[src/rtl/midi_pkg.sv]
// Shared MIDI constants, receiver state encoding and status decode helper
// for the note decoder and its serial receiver.
package midi_pkg;

  localparam logic [3:0] STATUS_NOTE_OFF      = 4'h8;
  localparam logic [3:0] STATUS_NOTE_ON       = 4'h9;
  localparam logic [3:0] STATUS_PROG_CHANGE   = 4'hC;
  localparam logic [3:0] STATUS_CHAN_PRESSURE = 4'hD;

  localparam logic [7:0] REALTIME_MIN  = 8'hF8;
  localparam logic [7:0] SYSCOMMON_MIN = 8'hF0;

  typedef enum logic [2:0] {
    RX_WAIT_IDLE = 3'd0,
    RX_IDLE      = 3'd1,
    RX_START     = 3'd2,
    RX_DATA      = 3'd3,
    RX_STOP      = 3'd4
  } rx_state_t;

  // Channel messages carrying a single data byte; every other one carries two.
  function automatic logic one_data_byte(input logic [3:0] kind);
    return (kind == STATUS_PROG_CHANGE) || (kind == STATUS_CHAN_PRESSURE);
  endfunction

endpackage

[src/rtl/midi_uart_rx.sv]
// MIDI serial receiver: two-flop synchroniser, mid-bit sampling state machine,
// one-cycle byte_valid on a good stop bit and framing_err on a bad one.
module midi_uart_rx
  import midi_pkg::*;
#(
  parameter int BIT_CYCLES = 768
) (
  input  logic       clk,
  input  logic       rst,
  input  logic       rx,
  output logic [7:0] data,
  output logic       byte_valid,
  output logic       framing_err
);

  localparam int CW = $clog2(BIT_CYCLES);
  localparam logic [CW-1:0] CNT_LAST = CW'(BIT_CYCLES - 1);
  localparam logic [CW-1:0] CNT_HALF = CW'(BIT_CYCLES / 2);
  localparam logic [CW-1:0] CNT_ONE  = CW'(1);

  logic            rx_meta;
  logic            rx_sync;
  rx_state_t       state;
  rx_state_t       state_next;
  logic [CW-1:0]   cnt;
  logic [CW-1:0]   cnt_next;
  logic [2:0]      bit_idx;
  logic [2:0]      bit_idx_next;
  logic [7:0]      shift;
  logic [7:0]      shift_next;
  logic [7:0]      data_next;
  logic            valid_next;
  logic            ferr_next;

  // Synchroniser, state and registered outputs.
  always_ff @(posedge clk) begin
    if (rst) begin
      rx_meta     <= 1'b1;
      rx_sync     <= 1'b1;
      state       <= RX_WAIT_IDLE;
      cnt         <= '0;
      bit_idx     <= 3'd0;
      shift       <= 8'h00;
      data        <= 8'h00;
      byte_valid  <= 1'b0;
      framing_err <= 1'b0;
    end else begin
      rx_meta     <= rx;
      rx_sync     <= rx_meta;
      state       <= state_next;
      cnt         <= cnt_next;
      bit_idx     <= bit_idx_next;
      shift       <= shift_next;
      data        <= data_next;
      byte_valid  <= valid_next;
      framing_err <= ferr_next;
    end
  end

  // Next-state logic; the counter is reused as idle, half-bit and bit timer.
  always_comb begin
    state_next   = state;
    cnt_next     = cnt;
    bit_idx_next = bit_idx;
    shift_next   = shift;
    data_next    = data;
    valid_next   = 1'b0;
    ferr_next    = 1'b0;
    case (state)
      RX_WAIT_IDLE: begin
        if (!rx_sync) begin
          cnt_next = '0;
        end else if (cnt == CNT_LAST) begin
          state_next = RX_IDLE;
          cnt_next   = '0;
        end else begin
          cnt_next = cnt + CNT_ONE;
        end
      end
      RX_IDLE: begin
        cnt_next = '0;
        if (!rx_sync) begin
          state_next = RX_START;
        end else begin
          state_next = RX_IDLE;
        end
      end
      RX_START: begin
        if (cnt == CNT_HALF) begin
          cnt_next = '0;
          if (!rx_sync) begin
            state_next   = RX_DATA;
            bit_idx_next = 3'd0;
          end else begin
            state_next = RX_IDLE;
          end
        end else begin
          cnt_next = cnt + CNT_ONE;
        end
      end
      RX_DATA: begin
        if (cnt == CNT_LAST) begin
          cnt_next   = '0;
          shift_next = {rx_sync, shift[7:1]};
          if (bit_idx == 3'd7) begin
            state_next = RX_STOP;
          end else begin
            bit_idx_next = bit_idx + 3'd1;
          end
        end else begin
          cnt_next = cnt + CNT_ONE;
        end
      end
      RX_STOP: begin
        if (cnt == CNT_LAST) begin
          cnt_next = '0;
          if (rx_sync) begin
            state_next = RX_IDLE;
            data_next  = shift;
            valid_next = 1'b1;
          end else begin
            state_next = RX_WAIT_IDLE;
            ferr_next  = 1'b1;
          end
        end else begin
          cnt_next = cnt + CNT_ONE;
        end
      end
      default: begin
        state_next = RX_WAIT_IDLE;
        cnt_next   = '0;
      end
    endcase
  end

endmodule

[src/rtl/midi_note_decoder.sv]
// MIDI channel-voice parser: monophonic last-note-priority note/velocity/gate
// with a changeCLK strobe one cycle after every note-on update.
module midi_note_decoder
  import midi_pkg::*;
#(
  parameter int CLK_HZ     = 24000000,
  parameter int BAUD       = 31250,
  parameter int BIT_CYCLES = CLK_HZ / BAUD,
  parameter int CHANNEL    = 0,
  parameter int OMNI       = 0
) (
  input  logic       CLK24M,
  input  logic       RST,
  input  logic       midi_rx,
  output logic [6:0] note,
  output logic [6:0] velocity,
  output logic       gate,
  output logic       changeCLK,
  output logic       framing_err
);

  logic [7:0] rx_byte;
  logic       byte_valid;
  logic [7:0] status;
  logic       status_valid;
  logic       data_idx;
  logic [6:0] first_data;
  logic       change_pending;
  logic [3:0] kind;
  logic       chan_match;
  logic       note_on_hit;
  logic       note_off_hit;

  midi_uart_rx #(.BIT_CYCLES(BIT_CYCLES)) u_rx (
    .clk         (CLK24M),
    .rst         (RST),
    .rx          (midi_rx),
    .data        (rx_byte),
    .byte_valid  (byte_valid),
    .framing_err (framing_err)
  );

  assign kind        = status[7:4];
  assign chan_match  = (OMNI != 0) || (status[3:0] == 4'(CHANNEL));
  assign note_on_hit = chan_match && (kind == STATUS_NOTE_ON) && (rx_byte[6:0] != 7'd0);
  // Note-on with velocity 0 is a note-off; only the sounding key releases the gate.
  assign note_off_hit = chan_match && ((kind == STATUS_NOTE_OFF) || (kind == STATUS_NOTE_ON))
                        && (first_data == note) && gate;

  // Running-status parser and note outputs.
  always_ff @(posedge CLK24M) begin
    if (RST) begin
      status         <= 8'h00;
      status_valid   <= 1'b0;
      data_idx       <= 1'b0;
      first_data     <= 7'd0;
      note           <= 7'd0;
      velocity       <= 7'd0;
      gate           <= 1'b0;
      change_pending <= 1'b0;
      changeCLK      <= 1'b0;
    end else begin
      change_pending <= 1'b0;
      changeCLK      <= change_pending;
      if (byte_valid && (rx_byte < REALTIME_MIN)) begin
        if (rx_byte >= SYSCOMMON_MIN) begin
          status_valid <= 1'b0;
          data_idx     <= 1'b0;
        end else if (rx_byte[7]) begin
          status       <= rx_byte;
          status_valid <= 1'b1;
          data_idx     <= 1'b0;
        end else if (status_valid) begin
          if (one_data_byte(kind)) begin
            data_idx <= 1'b0;
          end else if (!data_idx) begin
            first_data <= rx_byte[6:0];
            data_idx   <= 1'b1;
          end else begin
            data_idx <= 1'b0;
            if (note_on_hit) begin
              note           <= first_data;
              velocity       <= rx_byte[6:0];
              gate           <= 1'b1;
              change_pending <= 1'b1;
            end else if (note_off_hit) begin
              gate <= 1'b0;
            end else begin
              gate <= gate;
            end
          end
        end else begin
          data_idx <= 1'b0;
        end
      end
    end
  end

endmodule

[config.mk]
export PLATFORM = asap7
export DESIGN_NAME = midi_note_decoder
export DESIGN_NICKNAME = d
export VERILOG_FILES = /design/src/rtl/midi_pkg.sv /design/src/rtl/midi_uart_rx.sv /design/src/rtl/midi_note_decoder.sv
export SDC_FILE = /design/constraint.sdc
export NUM_CORES = 1
export LEC_CHECK = 0
export ABC_AREA = 1
export CAP_MARGIN = 10
export CORE_UTILIZATION = 40
export CORNER = TC
export CTS_CLUSTER_DIAMETER = 5
export DETAILED_ROUTE_END_ITERATION = 10
export DONT_BUFFER_PORTS = 1
export HOLD_SLACK_MARGIN = 12.0
export PLACE_DENSITY = 0.67
export REMOVE_ABC_BUFFERS = 1
export SLEW_MARGIN = 20
export SYNTH_ARGS = -nofsm -noshare
export SYNTH_HDL_FRONTEND = slang
export SYNTH_SLANG_ARGS = --single-unit
[constraint.sdc]
# times in ps, capacitances in fF
create_clock -name CLK24M -period 240 [get_ports CLK24M]
set_input_delay 24 -clock CLK24M [delete_from_list [all_inputs] [get_ports CLK24M]]
set_output_delay 24 -clock CLK24M [all_outputs]
set_load 2 [all_outputs]
==> flow_summary.json, run 1 <==
{
  "grt_pass1_wl_um": 1438,
  "hold_viol_final": 37,
  "failed_checks": "negative hold slack, negative setup slack",
  "io_pins": 20,
  "yosysWarnings": 1,
  "pwr-share-clk": 0.273,
  "dpl_cell_area_um2": 58.95,
  "r2r_cells": 9,
  "ir_drop_mv": 3.444,
  "drt-total-wl_um": 852,
  "hold_path_class": "in -> reg",
  "slew_headroom": 0.7377,
  "dpl.hpwl_um": 622.5,
  "synth.top_cell.area_share": 0.3878,
  "crit_required_ps": 297,
  "layout.nets": 483,
  "rsz0062_at_grt": "yes",
  "dr.pass1.iters": 2,
  "dieArea_um2": 181.5,
  "cp.depth": 9,
  "drive_gt1_frac": 0.3326,
  "power_mw": 0.8174,
  "crit_family": "simple AND/OR/NAND/NOR gates",
  "grt_start_max_net_pins": 49,
  "ys_ff_latch": 70,
  "cts_made_buffers": 9,
  "hold_depth": 1,
  "fin_util": 0.4914,
  "cp_num_buf_inv": 1,
  "switching_share": 0.2941,
  "cts_buffer_depth": 2,
  "clockRootBuffer": "BUFx4",
  "netlist_instances": 394,
  "cp.arrival_ps": 310,
  "pwr-share-seq": 0.451,
  "pwr_density_cell_nw_per_um2": 12870,
  "grt_pass1_vias": 3308,
  "drv_slew": 0,
  "route.m4.wl_um": 54,
  "timing.max_cap.violations": 0,
  "gp_congestion": 0.5282,
  "synthTopCellsByArea": "DFFHQNx1, AOI21x1, NAND3x1",
  "route.detailed.drc": 0,
  "whs_ps": -39.81,
  "htreeDepth": 3,
  "p_switching_mw": 0.2404,
  "postRouteAntennaNets": 0,
  "setup.worst_path.start_class": "register",
  "clock.fmax_mhz": 3950,
  "vias": 3365,
  "skew_ps": 4.136,
  "syn_avg_cell_area_um2": 0.1336,
  "finalCritPeriodShare": 1.055,
  "ys.flop_type": "DFFHQNx1",
  "async_flop_share": 0,
  "wl_per_cell_um": 1.500,
  "wl_m3_um": 446,
  "status": "finished with violations",
  "crit_slowest_cell": "DFFHQNx1",
  "ctsHoldBuffers": 23,
  "setup_viol": 29,
  "grt_use_total": 0.06188,
  "core_um2": 129.2,
  "setup_ws_ps": -13.17,
  "final_area_um2": 63.50,
  "floorplan.rows": 42,
  "cts_tree": "done",
  "port_buffers": 0,
  "initial_utilization": 0.4074,
  "crit_chain": "NOR2x1 > NAND2x2 > NOR2x2 > NAND2x2 > BUFx6f > OAI21x1 > NAND3x1 > AND2x2 > NOR2x1",
  "netlist_area_um2": 52.63,
  "n_antenna_cell": 0,
  "path_class": "reg -> reg",
  "max_stage_delay_ps": 64,
  "grt_overflow_total": 0,
  "wl_m2_um": 339,
  "combinationalPowerShare": 0.276,
  "p_int_mw": 0.5770,
  "ys_types": 32,
  "die_h_um": 13.47,
  "clkTransAtPathRegs_ps": 22,
  "ys_seq_area_frac": 0.3878,
  "worst_pin_slew_ps": 83.93,
  "p_leak_nw": 64.25,
  "yosys.area.top_type": "DFFHQNx1",
  "die_x_um": 13.47,
  "min_period_ps": 253.2,
  "cts.sinks": 70,
  "reg2reg_slack_ps": -13,
  "via_per_inst": 5.924,
  "synthToLayoutAreaGrowth_pct": 20.64,
  "insertion_delay_ps": 63,
  "drtIter0Drc": 48,
  "cp-end-kind": "register",
  "worst-path-max-fanout": 4
}
[stage by stage]
step | instances | hold slack [ps] | setup slack [ps] | TNS [ps]
after detailed placement | 521 | 30.89 | -13.52 | -246.2
after global placement | 521 | 28.21 | -9.761 | -141.3
after global routing | 568 | -44.12 | -22.59 | -532.7
after CTS | 563 | -38.34 | -17.08 | -307.3
after floorplan | 377 | 18.71 | -84.48 | -2487
final | 568 | -39.81 | -13.17 | -239.7
[power by group through the flow]
stage               registers (mW)  logic, mW  clock network, mW
floorplan                    0.389      0.138                  0
global placement             0.383      0.212                  0
detailed placement           0.383      0.214                  0
CTS                          0.369      0.222              0.229
global route                 0.369      0.236              0.239
finish                       0.369      0.225              0.223
[registers in the layout, summed over array words and instances, names as in the netlist, 3 cells and up]
register,count
status,8
u_rx.shift,8
u_rx.cnt,10
u_rx.state,3
note,7
velocity,7
u_rx.data,8
u_rx.bit_idx,3
first_data,7
[final timing paths]
| path | from | end |
|---|---|---|
| setup / recovery | u_rx.cnt[7] | u_rx.state[1] |
| hold / removal | RST | u_rx.state[0] |
| setup reg to reg | u_rx.cnt[7] | u_rx.state[1] |
| hold reg to reg | u_rx.rx_meta | u_rx.rx_sync |
[routing by layer]
layer  share of wire  up-vias  global-route usage
M1                 -     1454                   -
M2              0.40     1811              0.1261
M3              0.52       88              0.1340
M4             0.063       12             0.02583
M5             0.013        0             0.01339
M6                 0        0                   0
M7                 0        -                   0
[kinds of logic after synthesis]
logic type	Yosys count	share of synthesized area
AND/OR/NAND/NOR	126	0.2560
AO/OA/AOI/OAI	106	0.2327
buffers and inverters	81	0.09058
flip-flops	70	0.3878
XOR/XNOR	10	0.03047
adder cells (fa/ha/maj)	1	0.002493
[layout by cell type, fill, tap and decap left out, types with 8 or more instances in the layout]
cell and n:
BUFx3 57, NAND2x1 26, NOR2x1 32, BUFx4 9, DFFHQNx1 70, INVx1 59
BUFx6f 11, NAND3x1 19, OA211x2 8, NOR2x2 8, OAI21x1 25, AND3x1 10
AOI21x1 39, AO21x1 18, BUFx2 26
[Yosys cell counts (5+ instances only)]
master    instances
BUFx2             7
NAND2x2           5
OA21x2            6
XNOR2x2           7
NAND2x1          27
OA211x2           8
INVx1            61
AOI211x1          7
OR3x1             6
NAND3x1          19
OAI21x1          25
BUFx6f            6
AND4x1            6
NOR2x2            5
AND3x1           10
DFFHQNx1         70
NOR2x1           34
AO21x1           18
AND2x2            6
AOI21x1          39
[what timing repair did]
| item | in CTS | in global routing |
|---|---|---|
| gates resized for setup | 5 | 3 |
| pin swaps | 12 | 12 |
| hold endpoints to repair | 50 | 37 |
| gates cloned | 1 | 1 |
| setup endpoints to repair | 32 | 31 |
| setup buffers | 3 | 4 |
[layout make-up]
type / count / area, µm²
flip-flops and latches: 70 / 20.41
clock buffers: 15 / 1.575
repair buffers: 91 / 8.267
inverters: 64 / 2.887
well taps: 84 / 2.449
fillers: 633 / 65.71
multi-input cells: 244 / 27.91
Power figures use the tool's default switching activity.
==> run 2, diff against run 1 <==
--- a/config.mk
+++ b/config.mk
@@ -18,4 +18,6 @@
 export SLEW_MARGIN = 20
 export SYNTH_ARGS = -nofsm -noshare
 export SYNTH_HDL_FRONTEND = slang
+export SYNTH_HIERARCHICAL = 1
+export SYNTH_MINIMUM_KEEP_SIZE = 0
 export SYNTH_SLANG_ARGS = --single-unit
==> flow_summary.json, run 2 <==
{
  "final_common_cell": "DFFHQNx1",
  "dpl_cell_area_um2": 64.12,
  "grt_pass1_wl_um": 1488,
  "gp_congestion": 0.5324,
  "status": "finished with violations",
  "cp-end-kind": "register",
  "drv_slew": 0,
  "async_flop_share": 0,
  "crit_required_ps": 293,
  "hold_path_class": "in -> reg",
  "ys.flop_type": "DFFHQNx1",
  "pwr-share-clk": 0.417,
  "grt_pass1_vias": 3389,
  "hold_viol_final": 35,
  "final_area_um2": 70.35,
  "crit_slowest_cell": "DFFHQNx1",
  "synth.top_cell.area_share": 0.3478,
  "p_leak_nw": 73.56,
  "postRouteAntennaNets": 0,
  "clockRootBuffer": "BUFx4",
  "dieArea_um2": 199.1,
  "syn_avg_cell_area_um2": 0.1334,
  "ys_ff_latch": 70,
  "setup.worst_path.start_class": "register",
  "pwr-share-seq": 0.516,
  "dpl.hpwl_um": 650.2,
  "cts_buffer_depth": 2,
  "clkTransAtPathRegs_ps": 26,
  "port_buffers": 0,
  "worst-path-max-fanout": 6,
  "die_h_um": 14.11,
  "grt_use_total": 0.05846,
  "floorplan.rows": 44,
  "vias": 3509,
  "whs_ps": -39.71,
  "crit_family": "simple AND/OR/NAND/NOR gates",
  "io_pins": 20,
  "min_period_ps": 239.9,
  "regMostFlops": "u_rx/cnt",
  "synthTopCellsByArea": "DFFHQNx1, OAI21x1, AOI21x1",
  "cp.arrival_ps": 293,
  "ctsHoldBuffers": 18,
  "drtIter0Drc": 40,
  "p_int_mw": 0.5120,
  "drt-total-wl_um": 895,
  "dr.pass1.iters": 3,
  "layout.nets": 528,
  "route.detailed.drc": 0,
  "worst_pin_slew_ps": 68.29,
  "grt_overflow_total": 0,
  "initial_utilization": 0.4102,
  "setup_ws_ps": 0.09573,
  "setup_viol": 0,
  "die_x_um": 14.11,
  "drive_gt1_frac": 0.3830,
  "max_stage_delay_ps": 64,
  "via_per_inst": 5.678,
  "largest_reg_flops": 10,
  "p_switching_mw": 0.1661,
  "yosysWarnings": 33,
  "synthToLayoutAreaGrowth_pct": 19.88,
  "slew_headroom": 0.7866,
  "htreeDepth": 3,
  "pwr_density_cell_nw_per_um2": 9639,
  "synth_common_cells": "INVx1, DFFHQNx1, OAI21x1",
  "crit_path_frequent_cell": "NOR2x2",
  "clock.fmax_mhz": 4168,
  "final_cell_mix": "DFFHQNx1, INVx1, BUFx3",
  "grt_start_max_net_pins": 41,
  "finalCritPeriodShare": 0.9996,
  "rsz0062_at_grt": "yes",
  "cts_tree": "done",
  "combinationalPowerShare": 0.068,
  "synth_most_common_cell": "INVx1",
  "netlist_area_um2": 58.68,
  "switching_share": 0.2449,
  "cts.sinks": 70,
  "ys_types": 30,
  "path_class": "reg -> reg",
  "ys_seq_area_frac": 0.3478,
  "skew_ps": 4.799,
  "core_um2": 143.1,
  "pre_cts_ws_ps": -10.57,
  "wl_per_cell_um": 1.448,
  "cp_num_buf_inv": 1,
  "insertion_delay_ps": 64,
  "failed_checks": "negative hold slack",
  "netlist_instances": 440,
  "yosys.area.top_type": "DFFHQNx1",
  "timing.max_cap.violations": 0,
  "n_antenna_cell": 0,
  "ir_drop_mv": 3.510,
  "crit_chain": "NOR2x2 > NAND2x2 > NOR2x2 > NAND2x2 > AND3x1 > OAI21x1 > BUFx6f > NOR2x2",
  "cts_made_buffers": 9
}
-- run 2: changes by cell type after synthesis, sizes merged, moves of 7 or more --
cell,delta
OA211,-8
AOI211,-7
NOR2,+18
OAI21,+23
AND2,+13
AO21,-13
INV,+12
-- run 2: layout make-up --
type                       count  area, µm²
clock buffer                  12      1.677
clock inverter                 4     0.5978
fill                         717      72.71
inverter                      76      3.572
multi-input combinational    274      32.53
sequential                    70      20.41
tap                           88      2.566
timing repair buffer          93      8.923
timing repair inverter         1    0.07290
-- run 2: layer usage --
metal	vias up	global-route usage	wire, µm
M7	-	0	0
M6	0	0	0
M5	0	0.02239	24
M4	23	0.01679	39
M3	73	0.1229	468
M2	1881	0.1216	362
M1	1532	-	-
-- run 2: metrics by stage --
step / utilization / power [mW] / TNS (ps) / instances / hold slack (ps)
floorplan: - / 0.3954 / -1865 / 418 / 18.71
global placement: 0.4482 / 0.4072 / -90.99 / 567 / 29.78
detailed placement: 0.4482 / 0.4073 / -218.8 / 567 / 30.13
CTS: 0.4778 / 0.6831 / -5.410 / 606 / -41.98
global route: 0.4917 / 0.6963 / -174.0 / 618 / -42.84
finish: 0.4917 / 0.6781 / 0 / 618 / -39.71
-- run 2: worst paths after layout --
check / end / cells after the start / slack [ps] / startpoint
min: note[1] / 1 / -40 / RST
max: u_rx/cnt[4] / 8 / 0.1 / u_rx/cnt[1]
max reg2reg: u_rx/cnt[4] / 8 / 0.1 / u_rx/cnt[1]
min reg2reg: u_rx/rx_sync / 1 / 46 / u_rx/rx_meta
-- run 2: logic make-up after synthesis --
logic type | Yosys count | synth area share
buffers and inverters | 98 | 0.1128
DFF | 70 | 0.3478
and+or+nand+nor | 150 | 0.2904
AOI/OAI and AO/OA | 107 | 0.2080
xor gates and xnor gates | 15 | 0.04099
-- run 2: repair_timing --
action                                 4_1_cts  5_1_grt
setup endpoints to repair                   42       55
resized for setup                            7       16
gates cloned                                 1        3
pin swaps                                    5       35
endpoints found under the hold margin       49       35
setup buffers                                4       10
-- run 2: power by group through the flow --
stage | Clock [mW] | Combinational, mW | Sequential, mW
after global placement | 0 | 0.0425 | 0.365
after detailed placement | 0 | 0.0425 | 0.365
after CTS | 0.288 | 0.0458 | 0.350
final | 0.283 | 0.0458 | 0.350
after global routing | 0.298 | 0.0481 | 0.350
after floorplan | 0 | 0.0299 | 0.366
